Note: the PDK is modified. The flow below ran on IHP SG13G2 with a modified .lib file, in which the cells' delays, pin capacitances and power were randomly rescaled. The results are therefore not those of the original IHP SG13G2. The other PDK files (.lef, .gds, wire RC) are unchanged.

==> src/rtl/dap_baud_arbiter_if.sv <==
// dap_baud_arbiter_if: requester handshake plus the baud generator register write port
interface dap_baud_arbiter_if #(
  parameter int NREQ = 2,
  parameter int IDW = (NREQ > 1) ? $clog2(NREQ) : 1,
  parameter int ADDRWIDTH = 12
);
  logic [NREQ-1:0] req;
  logic [16*NREQ-1:0] req_div;
  logic [3*NREQ-1:0] req_delay;
  logic [NREQ-1:0] gnt;
  logic busy;
  logic [IDW-1:0] active_id;
  logic bg_write_en;
  logic [ADDRWIDTH-1:0] bg_addr;
  logic [31:0] bg_wdata;
  logic [3:0] bg_byte_strobe;
  modport master (
    input req, req_div, req_delay,
    output gnt, busy, active_id, bg_write_en, bg_addr, bg_wdata, bg_byte_strobe
  );
  modport slave (
    output req, req_div, req_delay,
    input gnt, busy, active_id, bg_write_en, bg_addr, bg_wdata, bg_byte_strobe
  );
endinterface

==> src/rtl/dap_baud_arbiter.sv <==
// dap_baud_arbiter: round-robin sharing of the DAP baud generator between protocol engines
module dap_baud_arbiter #(
  parameter int NREQ = 2,
  parameter int IDW = (NREQ > 1) ? $clog2(NREQ) : 1,
  parameter int ADDRWIDTH = 12,
  parameter logic [ADDRWIDTH-1:0] BASE_ADDR = '0,
  parameter int SETTLE_CYCLES = 8
) (
  input logic clk,
  input logic resetn,
  dap_baud_arbiter_if.master bus
);
  typedef enum logic [2:0] {IDLE, WR_TIM, WR_EN, SETTLE, GRANTED, RELEASE} state_t;
  state_t state_q, state_d;
  logic [IDW-1:0] ptr_q, ptr_d, id_q, id_d, pick, cand;
  logic [15:0] div_q, div_d;
  logic [2:0] dly_q, dly_d;
  logic [7:0] cnt_q, cnt_d;
  logic [15:0] div_a [NREQ];
  logic [2:0] dly_a [NREQ];
  logic [NREQ-1:0] gnt_q, gnt_d;
  logic busy_q, we_q, we_d;
  logic [ADDRWIDTH-1:0] addr_q, addr_d;
  logic [31:0] wdata_q, wdata_d;
  logic [3:0] strb_q, strb_d;
  for (genvar i = 0; i < NREQ; i++) begin : g_cfg
    assign div_a[i] = bus.req_div[16*i +: 16];
    assign dly_a[i] = bus.req_delay[3*i +: 3];
  end
  // descending scan so the nearest requester after the pointer wins
  always_comb begin
    pick = ptr_q;
    cand = ptr_q;
    for (int i = NREQ; i >= 1; i--) begin
      cand = IDW'((int'(ptr_q) + i) % NREQ);
      if (bus.req[cand]) pick = cand;
    end
  end
  always_ff @(posedge clk or negedge resetn) begin
    if (!resetn) begin
      state_q <= IDLE;
      ptr_q <= IDW'(NREQ - 1);
      id_q <= '0;
      div_q <= '0;
      dly_q <= '0;
      cnt_q <= '0;
      gnt_q <= '0;
      busy_q <= 1'b0;
      we_q <= 1'b0;
      addr_q <= BASE_ADDR;
      wdata_q <= '0;
      strb_q <= '0;
    end else begin
      state_q <= state_d;
      ptr_q <= ptr_d;
      id_q <= id_d;
      div_q <= div_d;
      dly_q <= dly_d;
      cnt_q <= cnt_d;
      gnt_q <= gnt_d;
      busy_q <= state_d != IDLE;
      we_q <= we_d;
      addr_q <= addr_d;
      wdata_q <= wdata_d;
      strb_q <= strb_d;
    end
  end
  always_comb begin
    state_d = state_q;
    ptr_d = ptr_q;
    id_d = id_q;
    div_d = div_q;
    dly_d = dly_q;
    cnt_d = cnt_q;
    case (state_q)
      IDLE: if (|bus.req) begin
        state_d = WR_TIM;
        id_d = pick;
        div_d = div_a[pick];
        dly_d = dly_a[pick];
      end
      WR_TIM: state_d = WR_EN;
      WR_EN: begin
        state_d = SETTLE;
        cnt_d = 8'(SETTLE_CYCLES - 1);
      end
      SETTLE: if (!bus.req[id_q]) state_d = RELEASE;
        else if (cnt_q == 8'd0) state_d = GRANTED;
        else cnt_d = cnt_q - 8'd1;
      GRANTED: if (!bus.req[id_q]) state_d = RELEASE;
      RELEASE: begin
        state_d = IDLE;
        ptr_d = id_q;
      end
      default: state_d = IDLE;
    endcase
  end
  // outputs are precomputed from the next state so the registers line up with it
  always_comb begin
    we_d = state_d inside {WR_TIM, WR_EN, RELEASE};
    addr_d = (state_d == WR_TIM) ? BASE_ADDR + ADDRWIDTH'(4) : BASE_ADDR;
    wdata_d = (state_d == WR_TIM) ? {13'd0, dly_d, div_d} : (state_d == WR_EN) ? 32'd1 : 32'd0;
    strb_d = (state_d == WR_TIM) ? 4'b0111 : we_d ? 4'b0001 : 4'b0000;
    gnt_d = (state_d == GRANTED) ? NREQ'(1) << id_d : '0;
  end
  assign bus.gnt = gnt_q;
  assign bus.busy = busy_q;
  assign bus.active_id = id_q;
  assign bus.bg_write_en = we_q;
  assign bus.bg_addr = addr_q;
  assign bus.bg_wdata = wdata_q;
  assign bus.bg_byte_strobe = strb_q;
endmodule

==> src/flat_wrapper.sv <==
// flat-port wrapper written by rule: the top's interface ports become plain ports
module dap_baud_arbiter_flat 
#(
  parameter int NREQ = 2,
  parameter int IDW = (NREQ > 1) ? $clog2(NREQ) : 1,
  parameter int ADDRWIDTH = 12,
  parameter logic [ADDRWIDTH-1:0] BASE_ADDR = '0,
  parameter int SETTLE_CYCLES = 8
)
  (clk, resetn, bus_req, bus_req_div, bus_req_delay, bus_gnt, bus_busy, bus_active_id, bus_bg_write_en, bus_bg_addr, bus_bg_wdata, bus_bg_byte_strobe);
  dap_baud_arbiter_if #(.NREQ(NREQ), .IDW(IDW), .ADDRWIDTH(ADDRWIDTH)) bus_i ();
  input logic clk;
  input logic resetn;
  input wire logic [$bits(bus_i.req)-1:0] bus_req;
  input wire logic [$bits(bus_i.req_div)-1:0] bus_req_div;
  input wire logic [$bits(bus_i.req_delay)-1:0] bus_req_delay;
  output wire logic [$bits(bus_i.gnt)-1:0] bus_gnt;
  output wire logic [$bits(bus_i.busy)-1:0] bus_busy;
  output wire logic [$bits(bus_i.active_id)-1:0] bus_active_id;
  output wire logic [$bits(bus_i.bg_write_en)-1:0] bus_bg_write_en;
  output wire logic [$bits(bus_i.bg_addr)-1:0] bus_bg_addr;
  output wire logic [$bits(bus_i.bg_wdata)-1:0] bus_bg_wdata;
  output wire logic [$bits(bus_i.bg_byte_strobe)-1:0] bus_bg_byte_strobe;
  assign bus_i.req = bus_req;
  assign bus_i.req_div = bus_req_div;
  assign bus_i.req_delay = bus_req_delay;
  assign bus_gnt = bus_i.gnt;
  assign bus_busy = bus_i.busy;
  assign bus_active_id = bus_i.active_id;
  assign bus_bg_write_en = bus_i.bg_write_en;
  assign bus_bg_addr = bus_i.bg_addr;
  assign bus_bg_wdata = bus_i.bg_wdata;
  assign bus_bg_byte_strobe = bus_i.bg_byte_strobe;
  dap_baud_arbiter #(.NREQ(NREQ), .IDW(IDW), .ADDRWIDTH(ADDRWIDTH), .BASE_ADDR(BASE_ADDR), .SETTLE_CYCLES(SETTLE_CYCLES)) u_core (.clk(clk), .resetn(resetn), .bus(bus_i));
endmodule
==> config.mk <==
export PLATFORM = ihp-sg13g2
export DESIGN_NAME = dap_baud_arbiter_flat
export DESIGN_NICKNAME = d
export VERILOG_FILES = /design/src/rtl/dap_baud_arbiter_if.sv /design/src/rtl/dap_baud_arbiter.sv /design/src/flat_wrapper.sv
export SDC_FILE = /design/constraint.sdc
export NUM_CORES = 1
export LEC_CHECK = 0
export BUFFER_PORTS_ARGS = -buffer_cell sg13g2_buf_2
export CORE_MARGIN = 20
export CORE_UTILIZATION = 45
export CTS_CLUSTER_SIZE = 8
export DETAILED_ROUTE_END_ITERATION = 10
export LIB_FILES = /design/modified/sg13g2_stdcell_typ_1p20V_25C.lib
export MAX_ROUTING_LAYER = Metal4
export PLACE_DENSITY = 0.79
export SLEW_MARGIN = 20
export SYNTH_ARGS = -nofsm -noshare
export SYNTH_HDL_FRONTEND = slang
export SYNTH_SLANG_ARGS = --single-unit
export TNS_END_PERCENT = 30
==> constraint.sdc <==
create_clock -name clk -period 1 [get_ports clk]
set_clock_uncertainty 0.05 [all_clocks]
set_input_delay 0.1 -clock clk [delete_from_list [all_inputs] [get_ports clk]]
set_output_delay 0.1 -clock clk [all_outputs]
set_load 0.005 [all_outputs]
==> ihp-sg13g2_excerpts/config.mk <==
# Excerpt of ihp-sg13g2/config.mk
# A value set with ?= is a default, which the design's own settings replace.
export DONT_USE_CELLS += \
sg13g2_lgcp_1 \
sg13g2_sighold \
sg13g2_slgcp_1 \
sg13g2_dfrbp_2
export CORE_MARGIN ?= 17.5
export PLACE_DENSITY ?= 0.65
export MIN_ROUTING_LAYER    ?= Metal2
export MAX_ROUTING_LAYER    ?= Metal5
==> ihp-sg13g2_excerpts/tech.lef <==
# Excerpt of ihp-sg13g2/lef/sg13g2_tech.lef
LAYER Metal2
  TYPE ROUTING ;
  DIRECTION VERTICAL ;
  PITCH 0.48 ;
  WIDTH 0.20 ;
END Metal2
LAYER Metal3
  TYPE ROUTING ;
  DIRECTION HORIZONTAL ;
  PITCH 0.42 ;
  WIDTH 0.20 ;
END Metal3
LAYER Metal4
  TYPE ROUTING ;
  DIRECTION VERTICAL ;
  PITCH 0.48 ;
  WIDTH 0.20 ;
END Metal4
LAYER Metal5
  TYPE ROUTING ;
  DIRECTION HORIZONTAL ;
  PITCH 0.42 ;
  WIDTH 0.20 ;
END Metal5
# Excerpt of ihp-sg13g2/lef/sg13g2_stdcell.lef
SITE CoreSite
  CLASS CORE ;
  SIZE 0.48 BY 3.78 ;
END CoreSite
==> ihp-sg13g2_excerpts/setRC.tcl <==
# Excerpt of ihp-sg13g2/setRC.tcl
# kohm/um and pF/um, for estimates until the routed wires are extracted.
set_layer_rc -layer Metal2 -resistance 2.53519E-03 -capacitance 1.69121E-04
set_layer_rc -layer Metal3 -resistance 1.54329E-03 -capacitance 1.82832E-04
set_layer_rc -layer Metal4 -resistance 6.31424E-04 -capacitance 1.66454E-04
set_layer_rc -layer Metal5 -resistance 6.84051E-04 -capacitance 8.57431E-05
set_wire_rc -signal -resistance 2.07259E-03 -capacitance 1.73072E-04
set_wire_rc -clock -resistance 2.48603E-03 -capacitance 1.44812E-04
==> ihp-sg13g2_excerpts/modified/cells.lib <==
/* Modified .lib (not the original IHP SG13G2 values) */
/* Excerpt of the modified library that the flow read. It holds, for a selection of cell families,
   the type with the most total area after synthesis of the first run. It also covers part of the
   worst setup path after synthesis of the first run. Delay tables are given for some arcs of that
   path, cut to the rows and columns near its slews and loads. Of an arc's conditions, only those
   that set its delay on the path are kept. Further tables are examples, with their first few index
   points only. Everything else is left out. */
/* /design/modified/sg13g2_stdcell_typ_1p20V_25C.lib (modified) */
library (sg13g2_stdcell_typ_1p20V_25C) {
  delay_model : table_lookup;
  capacitive_load_unit (1,pf);
  leakage_power_unit : "1pW";
  time_unit : "1ns";
  voltage_unit : "1V";
  nom_voltage : 1.2;
  power_lut_template (POWER_7x7ds1) {
    variable_1 : input_transition_time;
    variable_2 : total_output_net_capacitance;
  }
  lu_table_template (TIMING_DELAY_7x7ds1) {
    variable_1 : input_net_transition;
    variable_2 : total_output_net_capacitance;
  }
  power_lut_template (passive_POWER_7x1ds1) {
    variable_1 : input_transition_time;
  }
  cell (sg13g2_a21o_1) {
    area : 12.7008;
    pin (X) {
      direction : "output";
      function : "((A1*A2)+B1)";
      timing () {
        related_pin : "A1";
        timing_sense : positive_unate;
        timing_type : combinational;
        when : "!B1";
        cell_fall (TIMING_DELAY_7x7ds1) {
          index_1 ("0.0966, 0.174");
          index_2 ("0.001, 0.0234");
          values ( \
            "0.140201, 0.214164", \
            "0.163303, 0.239293" \
          );
        }
      }
    }
    pin (A1) {
      direction : "input";
      capacitance : 0.00239147;
    }
    pin (A2) {
      direction : "input";
      capacitance : 0.00247046;
    }
    pin (B1) {
      direction : "input";
      capacitance : 0.00231583;
    }
  }
  cell (sg13g2_a21oi_1) {
    area : 9.072;
    cell_leakage_power : 172.86;
    pin (Y) {
      direction : "output";
      function : "!((A1*A2)+B1)";
    }
    pin (A1) {
      direction : "input";
      capacitance : 0.00265225;
    }
    pin (A2) {
      direction : "input";
      capacitance : 0.00268355;
    }
    pin (B1) {
      direction : "input";
      capacitance : 0.0025329;
    }
  }
  cell (sg13g2_a221oi_1) {
    area : 14.5152;
    pin (Y) {
      direction : "output";
      function : "!((A1*A2)+(B1*B2)+C1)";
      timing () {
        related_pin : "B1";
        timing_sense : negative_unate;
        timing_type : combinational;
        when : "(A1 * !A2 * B2 * !C1)";
        cell_fall (TIMING_DELAY_7x7ds1) {
          index_1 ("0.174, 0.3294, 0.6408");
          index_2 ("0.001, 0.0234");
          values ( \
            "0.111906, 0.253253", \
            "0.144062, 0.321685", \
            "0.18864, 0.424466" \
          );
        }
      }
    }
    pin (A1) {
      direction : "input";
      capacitance : 0.00261056;
    }
    pin (A2) {
      direction : "input";
      capacitance : 0.00264217;
    }
    pin (B1) {
      direction : "input";
      capacitance : 0.00257359;
    }
    pin (B2) {
      direction : "input";
      capacitance : 0.00265812;
    }
    pin (C1) {
      direction : "input";
      capacitance : 0.00251319;
    }
  }
  cell (sg13g2_and4_2) {
    area : 16.3296;
    cell_leakage_power : 646.97;
    pin (X) {
      direction : "output";
      function : "(A*B*C*D)";
      timing () {
        related_pin : "A";
        timing_sense : positive_unate;
        timing_type : combinational;
        cell_rise (TIMING_DELAY_7x7ds1) {
          index_1 ("0.0186, 0.0966");
          index_2 ("0.001, 0.0468");
          values ( \
            "0.0910528, 0.154737", \
            "0.111505, 0.175329" \
          );
        }
      }
    }
    pin (A) {
      direction : "input";
      capacitance : 0.00223125;
    }
    pin (B) {
      direction : "input";
      capacitance : 0.00234303;
    }
    pin (C) {
      direction : "input";
      capacitance : 0.00234097;
    }
    pin (D) {
      direction : "input";
      capacitance : 0.00234727;
    }
  }
  cell (sg13g2_buf_1) {
    area : 7.2576;
    cell_leakage_power : 148.928;
    pin (X) {
      direction : "output";
      function : "A";
      timing () {
        related_pin : "A";
        timing_sense : positive_unate;
        timing_type : combinational;
        cell_rise (TIMING_DELAY_7x7ds1) {
          index_1 ("0.0186, 0.0966");
          index_2 ("0.001, 0.0234");
          values ( \
            "0.0392637, 0.0910989", \
            "0.0655497, 0.11789" \
          );
        }
      }
      internal_power () {
        related_pin : "A";
        rise_power (POWER_7x7ds1) {
          index_1 ("0.0186, 0.0966, 0.174");
          index_2 ("0.001, 0.0234, 0.039");
          values ( \
            "0.00954308, 0.0102278, 0.0102102", \
            "0.00908989, 0.00965111, 0.00977937", \
            "0.00915334, 0.00956504, 0.00957944" \
          );
        }
      }
    }
    pin (A) {
      direction : "input";
      capacitance : 0.00262553;
    }
  }
  cell (sg13g2_dfrbpq_1) {
    area : 48.9888;
    cell_leakage_power : 862.772;
    pin (Q) {
      direction : "output";
      function : "IQ";
      timing () {
        related_pin : "CLK";
        timing_sense : non_unate;
        timing_type : rising_edge;
        cell_fall (TIMING_DELAY_7x7ds1) {
          index_1 ("0.0186, 0.0966");
          index_2 ("0.001, 0.0234");
          values ( \
            "0.0971996, 0.131744", \
            "0.120893, 0.155517" \
          );
        }
      }
    }
    pin (CLK) {
      direction : "input";
      capacitance : 0.00304665;
      internal_power () {
        rise_power (passive_POWER_7x1ds1) {
          index_1 ("0.0186, 0.0966, 0.174");
          values ( \
            "0.0121515, 0.0117266, 0.0117556" \
          );
        }
      }
    }
    pin (D) {
      direction : "input";
      capacitance : 0.00156158;
    }
    pin (RESET_B) {
      direction : "input";
      capacitance : 0.00559533;
    }
    ff (IQ,IQN) {
      clear : "RESET_B'";
      clocked_on : "CLK";
      next_state : "D";
    }
  }
  cell (sg13g2_inv_1) {
    area : 5.4432;
    cell_leakage_power : 93.8748;
    pin (Y) {
      direction : "output";
      function : "!(A)";
      timing () {
        related_pin : "A";
        timing_sense : negative_unate;
        timing_type : combinational;
        cell_rise (TIMING_DELAY_7x7ds1) {
          index_1 ("0.0186, 0.0966");
          index_2 ("0.001, 0.0234, 0.039");
          values ( \
            "0.0224155, 0.0925376, 0.139669", \
            "0.0434184, 0.138843, 0.187853" \
          );
        }
      }
    }
    pin (A) {
      direction : "input";
      capacitance : 0.0025807;
    }
  }
  cell (sg13g2_mux2_1) {
    area : 18.144;
    cell_leakage_power : 443.41;
    pin (X) {
      direction : "output";
      function : "(!S*A0)+(S*A1)";
      timing () {
        related_pin : "A0";
        timing_sense : positive_unate;
        timing_type : combinational;
        cell_rise (TIMING_DELAY_7x7ds1) {
          index_1 ("0.0186, 0.0966");
          index_2 ("0.001, 0.0234");
          values ( \
            "0.0505456, 0.0957274", \
            "0.0732667, 0.118661" \
          );
        }
      }
    }
    pin (A0) {
      direction : "input";
      capacitance : 0.00297519;
    }
    pin (A1) {
      direction : "input";
      capacitance : 0.00308653;
    }
    pin (S) {
      direction : "input";
      capacitance : 0.00540383;
    }
  }
  cell (sg13g2_nand2_1) {
    area : 7.2576;
    cell_leakage_power : 221.8;
    pin (Y) {
      direction : "output";
      function : "!(A*B)";
      timing () {
        related_pin : "A";
        timing_sense : negative_unate;
        timing_type : combinational;
        cell_rise (TIMING_DELAY_7x7ds1) {
          index_1 ("0.0186, 0.0966");
          index_2 ("0.001, 0.0234");
          values ( \
            "0.0263529, 0.100758", \
            "0.0506985, 0.150235" \
          );
        }
      }
      internal_power () {
        related_pin : "B";
        rise_power (POWER_7x7ds1) {
          index_1 ("0.0186, 0.0966");
          index_2 ("0.001, 0.0234");
          values ( \
            "0.00268541, 0.00288852", \
            "0.0024754, 0.00270112" \
          );
        }
      }
    }
    pin (A) {
      direction : "input";
      capacitance : 0.00317452;
    }
    pin (B) {
      direction : "input";
      capacitance : 0.00327593;
    }
  }
  cell (sg13g2_nor2_1) {
    area : 7.2576;
    cell_leakage_power : 173.31;
    pin (Y) {
      direction : "output";
      function : "!(A+B)";
    }
    pin (A) {
      direction : "input";
      capacitance : 0.00334475;
    }
    pin (B) {
      direction : "input";
      capacitance : 0.00321097;
    }
  }
  cell (sg13g2_nor4_2) {
    area : 21.7728;
    pin (Y) {
      direction : "output";
      function : "!(A+B+C+D)";
      timing () {
        related_pin : "A";
        timing_sense : negative_unate;
        timing_type : combinational;
        cell_rise (TIMING_DELAY_7x7ds1) {
          index_1 ("0.0186, 0.0966");
          index_2 ("0.001, 0.0468");
          values ( \
            "0.107868, 0.374531", \
            "0.13256, 0.399756" \
          );
        }
      }
    }
    pin (A) {
      direction : "input";
      capacitance : 0.00633477;
    }
    pin (B) {
      direction : "input";
      capacitance : 0.00628888;
    }
    pin (C) {
      direction : "input";
      capacitance : 0.00623927;
    }
    pin (D) {
      direction : "input";
      capacitance : 0.00608737;
    }
  }
  cell (sg13g2_o21ai_1) {
    area : 9.072;
    cell_leakage_power : 331.797;
    pin (Y) {
      direction : "output";
      function : "!((A1+A2)*B1)";
      timing () {
        related_pin : "B1";
        timing_sense : negative_unate;
        timing_type : combinational;
        when : "(!A1 * A2)";
        cell_rise (TIMING_DELAY_7x7ds1) {
          index_1 ("0.0186, 0.0966, 0.174");
          index_2 ("0.001, 0.0234");
          values ( \
            "0.0235902, 0.0934767", \
            "0.0449928, 0.13253", \
            "0.0562611, 0.165105" \
          );
        }
      }
    }
    pin (A1) {
      direction : "input";
      capacitance : 0.00276467;
    }
    pin (A2) {
      direction : "input";
      capacitance : 0.00273929;
    }
    pin (B1) {
      direction : "input";
      capacitance : 0.0026319;
    }
  }
  cell (sg13g2_or2_1) {
    area : 9.072;
    cell_leakage_power : 242.428;
    pin (X) {
      direction : "output";
      function : "(A+B)";
      timing () {
        related_pin : "A";
        timing_sense : positive_unate;
        timing_type : combinational;
        cell_rise (TIMING_DELAY_7x7ds1) {
          index_1 ("0.0186, 0.0966");
          index_2 ("0.001, 0.0234");
          values ( \
            "0.0343837, 0.074628", \
            "0.0570535, 0.0976171" \
          );
        }
      }
    }
    pin (A) {
      direction : "input";
      capacitance : 0.00234531;
    }
    pin (B) {
      direction : "input";
      capacitance : 0.00218226;
    }
  }
  cell (sg13g2_tielo) {
    area : 7.2576;
    cell_leakage_power : 95.4492;
    pin (L_LO) {
      direction : "output";
      function : "0";
    }
  }
}
The following results are with the modified .lib, not the original.
### Word-level counts from Yosys, hierarchy flattened

Index checks and enable logic that the tools add are counted.

| storage, ports and cells | value |
|---|---|
| memory bits (read-only) | 0 |
| flip-flop bits (word level) | 75 |
| output and inout port bits | 53 |
| logic and storage cells | 73 |
| RAM bits | 0 |
| memories kept | 0 |
| latch bits | 0 |

| operators by class | value |
|---|---|
| $add $sub $neg | 3 |
| eq/ne operators | 11 |
| reductions and logical operators | 7 |
| bitwise gates (word level) | 1 |
| shifts and indexed selects | 1 |
| multiplexer cells | 34 |
| multipliers | 0 |
| divide/modulo/power cells | 0 |
| order comparisons | 4 |

Operator list:

| operator | number |
|---|---|
| 2-to-1 mux 16 bit | 5 |
| 2-to-1 mux 32 bit | 1 |
| 2-to-1 mux 3 bit | 10 |
| 2-to-1 mux 8 bit | 2 |
| one-hot mux 8 bit (2 select lines) | 1 |
| one-hot mux 3 bit (5 select lines) | 1 |
| == test 3 bit (second input constant) | 4 |
| 2-to-1 mux 1 bit | 12 |
| == test 3 x 2 -> 1 bit (second input constant) | 3 |
| logical NOT 8 bit | 1 |
| subtractor 8 x 1 -> 8 bit (second input constant) | 1 |
| == test 3 x 1 -> 1 bit (second input constant) | 2 |
| less-than comparator 1 x 2 -> 1 bit (second input constant) | 3 |
| nonzero test 3 bit | 2 |
| 2-to-1 mux 4 bit | 1 |
| logical NOT 3 bit | 1 |
| AND reduction 3 bit | 1 |
| adder 1 bit (second input constant) | 2 |
| greater-or-equal comparator 2 bit (second input constant) | 1 |
| 2-to-1 mux 2 bit | 1 |
| inequality test 2 x 1 -> 1 bit (second input constant) | 1 |
| inequality test 2 bit (second input constant) | 1 |
| inverter 1 -> 2 bit | 1 |
| nonzero test 2 bit | 1 |
| 2 further kinds | 2 |

### Depth between registers and ports, before layout

Gate-level depths: netlist of the first run.

| logic depth | value |
|---|---|
| depth in word-level cells | 12 |
| mapped depth | 6 |

### Worst setup path before layout of the first run

No wires, ideal clock.

| path | value |
|---|---|
| path kind | register to register |
| from | reg u_core.cnt_q[2] |
| to | reg u_core.cnt_q[3] |
| slack | 0.084 ns |
| required time | 0.870 ns |
| buffers on the path | 0 |
| cell stages (with the launch flop) | 5 |
| setup time | 0.080 ns |
| data arrival time | 0.786 ns |
| cells stage by stage | dfrbpq_1 nor4_2 a221oi_1 a21o_1 o21ai_1 |

| on the way | value |
|---|---|
| cells in the longest elaborated chain, start to end | 4 |
| elaborated cells between the ends (all ways) | 7 |

Ends and longest elaborated chain:

| element | line | RTL |
|---|---|---|
| start: declaration | dap_baud_arbiter.sv:18 | `logic [7:0] cnt_q, cnt_d;` |
| start signal: assignment | dap_baud_arbiter.sv:59 | `cnt_q <= cnt_d;` |
| subtractor 8 x 1 -> 8 bit | dap_baud_arbiter.sv:89 | `else cnt_d = cnt_q - 8'd1;` |
| 2-to-1 mux 8 bit | dap_baud_arbiter.sv:88 | `else if (cnt_q == 8'd0) state_d = GRANTED;` |
| 2-to-1 mux 8 bit | dap_baud_arbiter.sv:87 | `SETTLE: if (!bus.req[id_q]) state_d = RELEASE;` |
| one-hot mux 8 bit (2 select lines) | dap_baud_arbiter.sv:75 | `case (state_q)` |

Several ways; a longest one is shown, not always the timed one. The select of a mux whose other input is x is not followed.
A chain may end at the register's enable or synchronous reset.

### Final worst setup path of the first run

| path | value |
|---|---|
| from | reg u_core.cnt_q[0] |
| to | reg u_core.cnt_q[6] |

The elaborated chain is that of the path after synthesis.

### Use of the excerpt's cells after synthesis of the first run

Instances and area:

| cell type | number | area of all instances (um^2) |
|---|---|---|
| dfrbpq_1 | 37 | 1812.6 |
| nand2_1 | 39 | 283.0 |
| buf_1 | 36 | 261.3 |
| a21oi_1 | 26 | 235.9 |
| o21ai_1 | 14 | 127.0 |
| nor2_1 | 14 | 101.6 |
| mux2_1 | 4 | 72.6 |
| a21o_1 | 3 | 38.1 |
| inv_1 | 7 | 38.1 |
| and4_2 | 2 | 32.7 |
| a221oi_1 | 2 | 29.0 |
| nor4_2 | 1 | 21.8 |
| or2_1 | 2 | 18.1 |
| tielo | 1 | 7.3 |
| other types (13) | 28 | 304.8 |
| total | 216 | 3383.8 |

### Slew, load and delay along the worst setup path after synthesis of the first run

No wires, ideal clock.

| start of the path | value |
|---|---|
| path kind | register to register |
| launch clock arrival | 0.0000 ns |

Arcs:

| cell type | pins | transitions | input transition (ns) | fanout | output load (pF) | arc delay (ns) | arrival at the output (ns) |
|---|---|---|---|---|---|---|---|
| dfrbpq_1 | CLK to Q | rise to fall | 0.0000 | 6 | 0.0203 | 0.1213 | 0.1213 |
| nor4_2 | A to Y | fall to rise | 0.0440 | 10 | 0.0282 | 0.2746 | 0.3960 |
| a221oi_1 | B1 to Y | rise to fall | 0.2853 | 4 | 0.0093 | 0.1972 | 0.5931 |
| a21o_1 | A1 to X | fall to fall | 0.1593 | 1 | 0.0026 | 0.1642 | 0.7573 |
| o21ai_1 | B1 to Y | fall to rise | 0.0319 | 1 | 0.0016 | 0.0290 | 0.7863 |

| at the end point | value |
|---|---|
| data arrival time | 0.7863 ns |
| required time | 0.8703 ns |
| slack | 0.0839 ns |

The following results are with the modified .lib, not the original.
==> results.cfg, run 1 <==
[critical_path]
start_kind = flip-flop
crit_required_ps = 1040
cp_max_fo = 6
crit_path_end_kind = flip-flop
critPathArrivalTime_ps = 960
crit_type = flip-flop to flip-flop

[placed_design]
portBuffers = 69
gp_congestion = 0.662
hpwlAfterDp_mm = 6.15
post-place-ws_ps = 46.5

[timing]
finalHoldViolations = 0
fin_crit_sh_pct = 91.9
rsz0062_at_grt = false
final_max_slew_viol_count = 0
drv_fanout = 0
slew_headroom_pct = 90.3
fin_ws_ps = 80.6
max_freq_mhz = 1090
setup_viol = 0
tightest_slew_ps = 243
setup_tns_ps = 0
period_needed_ps = 919

[cells_and_area]
final_nets = 355
drive_above_1_share_pct = 29.0
n_fill_cell = 405
synthToLayoutAreaGrowth_pct = 27.4
n_antenna_cell = 0

[global_route]
overflow = 0
grt_pass1_vias = 1704
grt_antenna_before_repair = 0
track_usage_pct = 9.27
grt_max_degree = 9
grt_pass1_wl_mm = 11.4

[synthesis]
synth_top_area_share_pct = 53.6
mappedNetlistArea_sq_mm = 0.00338
synthCells = 216
synthDistinctLibCells = 27
synth_flop_cell = dfrbpq_1
yosysMostFrequentCell = nand2_1
ys_top_cells_by_area = dfrbpq_1 54%, nand2_1 8.4%, buf_1 7.7%
ys_top_cells_by_count = 39 x nand2_1, 37 x dfrbpq_1, 36 x buf_1
synth-compound-area-share_pct = 13.0
seq_area_frac_synth_pct = 53.6
synth_simple_gate_area_share_pct = 22.2
synth_seq_cells = 37
ys_warn_count = 1
synth-xor-area-share_pct = 0
muxShareOfSynthArea_pct = 2.14
synth.largest_area_cell = dfrbpq_1
syn_area_per_cell_sq_um = 15.7
synth_comb_area_leader = simple AND/OR/NAND/NOR gates

[clocking]
clock_sinks = 37
htree_num_levels = 3
clock_latency_ps = 170
postCtsHoldBufs = 0
cts_made_buffers = 9
clock_path_buffers = 2
cts-root-buf = buf_4
cts_tree = done
clk_pin_slew_ps = 30

[die]
die_h_um = 127
tap_cells = 0
start_util_pct = 47.1
row_count = 22
core_area_sq_mm = 0.00719
dieArea_sq_mm = 0.0161
ioPinCount = 95
die_w_um = 127

[routing]
ant_nets = 0
drt-initial-drc-count = 61
route.detailed.wl_per_inst_um = 24.1
drt-total-wl_mm = 7.57
drc_errors = 0
via_per_inst = 5.18
vias = 1627
drtPass1Iterations = 4

[worst_hold_path]
hp-class = input port to flip-flop

[pwr]
combPwrFrac_pct = 32.6
p_int_mw = 4.55
p_sw_share_pct = 22.9
worst_ir_drop_vdd_uv = 5890
p_per_area_mw_per_mm2 = 1370
clkPwrFrac_pct = 16.8
p_leak_nw = 332
p_switching_mw = 1.35
seqPwrFrac_pct = 50.5

[outcome]
outcome = completed

[flow_run]
max-cap-violations = 0
-- cells by family (layout without fill, tap and decap cells) --
kind of cell | count (synthesis) | in the layout
compound gates | 46 | 46
buf+inv | 43 | 117
flops | 37 | 37
mux | 4 | 4
other cells | 1 | 25
simple gates | 85 | 85
-- placed cells by master, fill, tap and decap left out --
master,count
nor2b_1,6
nor4_1,2
nand3b_1,2
nor4_2,1
nand2b_1,5
buf_1,26
or4_1,1
dfrbpq_1,37
nor3_2,2
and4_1,1
a22oi_1,1
a21o_1,3
mux2_1,4
or2_1,2
or4_2,1
nor3_1,2
buf_8,1
or2_2,1
and4_2,2
nor2_1,14
buf_2,74
a21oi_1,26
buf_4,9
tielo,25
o21ai_1,14
and2_1,2
inv_1,7
a221oi_1,2
nand4_1,2
nand2_1,39
-- final timing paths --
check	start	to	slack [ps]	cells past startpoint
worst max-delay path	u_core.cnt_q[0]	u_core.cnt_q[6]	80	5
worst min-delay path	bus_req_div[24]	u_core.bus.bg_wdata[8]	30	3
worst max register to register	u_core.cnt_q[0]	u_core.cnt_q[6]	80	5
worst min register to register	u_core.cnt_q[7]	u_core.cnt_q[7]	160	1
max in group asynchronous	resetn	u_core.bus.bg_wdata[5]	570	3
min in group asynchronous	resetn	u_core.bus.bg_wdata[8]	40	1
-- final cells by class --
cell class	count	area, sq um	area share, %
Sequential cell	37	1810	42.0
Multi-Input combinational cell	135	1260	29.3
Timing Repair Buffer	98	856	19.9
Tie cell	25	181	4.21
Clock buffer	12	158	3.66
Inverter	7	38.1	0.884
-- flip-flops by register name, summed over array words and instances (netlist names) --
name and cells:
u_core.bus.bg_wdata 19, u_core.ptr_q 1, u_core.bus.gnt 2, u_core.cnt_q 8, u_core.bus.busy 1, u_core.bus.active_id 1
u_core.bus.bg_byte_strobe 2, u_core.state_q 3
-- timing repair --
item | in CTS | in global routing
endpoints found under the setup margin | 0 | 7
setup buffers | 0 | 1
gates resized for setup | 0 | 0
-- critical path: stages (launching register included) --
cell	delay, ps
dfrbpq_1	120
nor4_2	240
a221oi_1	150
buf_2	100
or2_2	100
o21ai_1	70
-- layer usage --
layer	GRT usage (%)	wire length [um]
Metal3	9.46	3080
Metal2	18.3	4300
Metal4	0	184
Metal5	-	0
-- power groups by stage --
stage / clock [mW] / sequential, mW / combinational (mW)
finish: 0.994 / 2.98 / 1.93
global route: 1.06 / 3.00 / 2.10
CTS: 1.01 / 2.98 / 1.91
detailed placement: 0 / 2.99 / 1.89
global placement: 0 / 2.99 / 1.86
floorplan: 0 / 3.04 / 1.09
-- through the flow --
step	instance area (sq um)	power, mW	util, %	hold WS (ps)	cells
6_report	4310	5.90	60.0	32.5	314
5_1_grt	4310	6.17	60.0	27.3	314
4_1_cts	4300	5.90	59.9	27.9	313
3_5_place_dp	4140	4.88	57.7	154	301
3_3_place_gp	4140	4.85	57.7	140	301
2_1_floorplan	3560	4.12	-	111	240
(Power assumes the default switching activity.)
==> inputs of run 2 (changes only) <==
Settings changed: CELL_PAD_IN_SITES_DETAIL_PLACEMENT set to 2, CELL_PAD_IN_SITES_GLOBAL_PLACEMENT set to 2, CORE_ASPECT_RATIO set to 2, CORE_UTILIZATION 45 to 27, PLACE_DENSITY 0.79 to unset, PLACE_DENSITY_LB_ADDON set to 0.1.
The following results are with the modified .lib, not the original.
==> results.cfg, run 2 (synthesis results as in run 1) <==
[die]
die_h_um = 198
dieArea_sq_mm = 0.0236
tap_cells = 0
start_util_pct = 27.7
ioPinCount = 95
row_count = 41
die_w_um = 119
core_area_sq_mm = 0.0122

[global_route]
grt_antenna_before_repair = 0
grt_pass1_vias = 1882
grt_max_degree = 9
track_usage_pct = 8.16
overflow = 0
grt_pass1_wl_mm = 14.1

[placed_design]
dpl_cell_area_sq_mm = 0.00416
hpwlAfterDp_mm = 8.02
dp_cells = 304
portBuffers = 69
gp_congestion = 0.708
post-place-ws_ps = 67.1

[critical_path]
cp_max_fo = 5
start_kind = flip-flop
reg2reg_depth = 6
crit_path_end_kind = flip-flop
critPathArrivalTime_ps = 900
crit_type = flip-flop to flip-flop
crit_required_ps = 1010

[routing]
drc_errors = 0
via_per_inst = 5.28
route.detailed.wl_per_inst_um = 30.0
drt-initial-drc-count = 41
drt-total-wl_mm = 9.52
ant_nets = 0
vias = 1673
drtPass1Iterations = 4

[timing]
rsz0062_at_grt = false
period_needed_ps = 887
setup_tns_ps = 0
finalHoldViolations = 0
tightest_slew_ps = 196
setup_viol = 0
final_max_slew_viol_count = 0
fin_ws_ps = 113
max_freq_mhz = 1130
whs_ps = 66.8
fin_crit_sh_pct = 88.7
slew_headroom_pct = 92.2
drv_fanout = 0

[pwr]
clkPwrFrac_pct = 24.6
p_leak_nw = 815
p_int_mw = 5.15
totalPowerFinal_mw = 6.68
p_per_area_mw_per_mm2 = 1510
p_switching_mw = 1.52
combPwrFrac_pct = 30.0
seqPwrFrac_pct = 45.5
p_sw_share_pct = 22.8
worst_ir_drop_vdd_uv = 17200

[cells_and_area]
n_antenna_cell = 0
layout_common_cells = 76 x buf_2, 39 x nand2_1, 37 x dfrbpq_1, 27 x buf_1, 26 x a21oi_1
final_common_cell = buf_2
largest_reg_flops = 19
postLayoutCellArea_sq_mm = 0.00441
synthToLayoutAreaGrowth_pct = 30.3
drive_above_1_share_pct = 29.3
fin_cells = 317
final_nets = 358
utilization_pct = 36.1

[outcome]
outcome = completed

[clocking]
clock_latency_ps = 140
clock_sinks = 37
clock_path_buffers = 2
clk_pin_slew_ps = 20
postCtsHoldBufs = 0
cts_made_buffers = 9
cts-root-buf = buf_8
htree_num_levels = 3
cts_tree = done

[worst_hold_path]
hp-class = input port to flip-flop
min_path_cells = 3

[flow_run]
max-cap-violations = 0
[run 2: changes by cell type in the layout (fill, tap and decap cells not counted), sizes merged]
cell  previous run  this run
buf            110       113
[run 2: critical path, stage by stage (launching register included)]
cell and delay [ps]:
dfrbpq_1 120, nor4_1 160, buf_2 110, a221oi_1 90, buf_1 110, or2_2 100
o21ai_1 70
[run 2: power groups by stage]
stage	Clock, mW	Sequential (mW)	Combinational, mW
finish	1.64	3.04	2.00
global route	1.72	3.08	2.22
CTS	1.67	3.05	2.03
detailed placement	0	3.06	2.02
global placement	0	3.06	1.99
floorplan	0	3.04	1.09
[run 2: final cells by class]
type / instances / area (sq um)
fill: 889 / 7790
timing repair buffer: 101 / 873
clock buffer: 12 / 240
inverter: 7 / 38.1
tie: 25 / 181
multi-input combinational: 135 / 1260
sequential: 37 / 1810
[run 2: final timing paths]
check	from	end	slack [ps]
min in group asynchronous	resetn	u_core.bus.bg_wdata[0]	80
max in group asynchronous	resetn	u_core.cnt_q[3]	600
setup reg to reg	u_core.cnt_q[6]	u_core.cnt_q[6]	110
hold reg to reg	u_core.cnt_q[7]	u_core.cnt_q[7]	140
hold / removal	bus_req_delay[3]	u_core.bus.bg_wdata[16]	70
setup / recovery	u_core.cnt_q[6]	u_core.cnt_q[6]	110
[run 2: metal layers]
layer	vias to the layer above	wire, um	GRT usage, %
Metal1	907	-	-
Metal4	0	295	0.787
Metal3	23	3630	7.97
Metal5	-	0	-
Metal2	743	5590	15.8
[run 2: what timing repair did]
| item | in CTS | in global routing |
|---|---|---|
| endpoints found under the hold margin | 0 | 0 |
| setup buffers | 0 | 1 |
| endpoints found under the setup margin | 0 | 1 |
| gates resized for setup | 0 | 0 |
==> inputs of run 3 (changes only) <==
Settings changed: PLACE_DENSITY set to 0.81, PLACE_DENSITY_LB_ADDON 0.1 to unset, TNS_END_PERCENT 30 to 50.
The following results are with the modified .lib, not the original.
==> results.cfg, run 3 (synthesis results as in run 1) <==
[clocking]
cts_made_buffers = 9
cts_tree = done
htree_num_levels = 3
cts-root-buf = buf_8
clock_path_buffers = 2
clk_pin_slew_ps = 20
clock_sinks = 37
clock_latency_ps = 140

[global_route]
grt_antenna_before_repair = 0
grt_pass1_wl_mm = 13.9
overflow = 0
grt_pass1_vias = 1843
grt_max_degree = 9
track_usage_pct = 7.95

[critical_path]
crit_type = flip-flop to flip-flop
crit_required_ps = 1010
cp_max_fo = 6
cp-startpoint = u_core.bus.active_id
critPathArrivalTime_ps = 950
r2r_start = u_core.bus.active_id
crit_path_end_kind = flip-flop
start_kind = flip-flop

[cells_and_area]
synthToLayoutAreaGrowth_pct = 31.2
area.sequential_sq_mm = 0.00181
layout_common_cells = 77 x buf_2, 39 x nand2_1, 37 x dfrbpq_1, 26 x a21oi_1, 25 x tielo
largest_reg_flops = 19
drive_above_1_share_pct = 30.4
utilization_pct = 36.4
n_fill_cell = 884
final_nets = 357
multi_input_area_sq_mm = 0.00128
final_common_cell = buf_2
n_antenna_cell = 0

[routing]
drt-initial-drc-count = 118
drc_errors = 0
vias = 1740
drtPass1Iterations = 4
drt-total-wl_mm = 9.44
route.detailed.wl_per_inst_um = 29.9
via_per_inst = 5.51
ant_nets = 0

[placed_design]
gp_congestion = 0.700
hpwlAfterDp_mm = 7.86
portBuffers = 69

[worst_hold_path]
hp-class = input port to flip-flop
min-delay-start = bus_req_div[17]

[timing]
max_freq_mhz = 1060
finalHoldViolations = 0
whs_ps = 70.5
slew_headroom_pct = 91.0
setup_viol = 0
final_max_slew_viol_count = 0
drv_fanout = 0
period_needed_ps = 942
fin_crit_sh_pct = 94.2
tightest_slew_ps = 226

[die]
tap_cells = 0
die_h_um = 198
die_w_um = 119
dieArea_sq_mm = 0.0236
row_count = 41
ioPinCount = 95
start_util_pct = 27.7
core_area_sq_mm = 0.0122

[pwr]
p_per_area_mw_per_mm2 = 1520
p_leak_nw = 814
worst_ir_drop_vdd_uv = 15100

[flow_run]
max-cap-violations = 0

[outcome]
outcome = completed
[run 3: metrics by stage]
step	power [mW]	TNS, ps	instance area (sq um)	worst slack (ps)	cells
after CTS	6.74	0	4410	9.56	314
after global placement	5.02	0	4170	50.6	302
after global routing	7.05	-24.2	4440	-12.2	316
final	6.73	0	4440	58.0	316
after floorplan	4.12	0	3560	83.9	240
after detailed placement	5.08	0	4170	7.57	302
[run 3: worst paths after layout]
path,endpoint,slack [ps],cells after the start
max,u_core.cnt_q[6],60,7
max in group asynchronous,u_core.state_q[0],590,2
min,u_core.bus.bg_wdata[1],70,3
min reg2reg,u_core.cnt_q[7],160,1
max reg2reg,u_core.cnt_q[6],60,7
min in group asynchronous,u_core.bus.bg_wdata[9],150,2
[run 3: worst max-delay path, cell delays in order (launching register included)]
cell and delay [ps]:
dfrbpq_1 140, nand2b_1 150, buf_1 80, a221oi_1 170, buf_2 100, buf_1 70, o21ai_1 60, o21ai_1 40
[run 3: area by class of cell]
class                      instances  area share [%]
inverter                           7           0.858
clock buffer                      12            5.39
tie                               25            4.09
multi-input combinational        135            28.7
sequential                        37            40.8
timing repair buffer             100            20.1
[run 3: report_power, final]
group          internal (mW)  switching [mW]
Combinational           1.15           0.920
Sequential              2.85           0.185
Clock                   1.20           0.425
Total                   5.20            1.53
[run 3: repair_timing]
action                     in CTS  in global routing
setup endpoints to repair       0                  9
gates resized for setup         0                  1
hold buffers                    0                  0
setup buffers                   0                  2
[run 3: metal layers]
layer	global-route usage, %	vias up	wire length [um]
Metal5	-	-	0
Metal4	0	0	250
Metal3	7.89	28	3850
Metal2	16.0	811	5340
Metal1	-	901	-
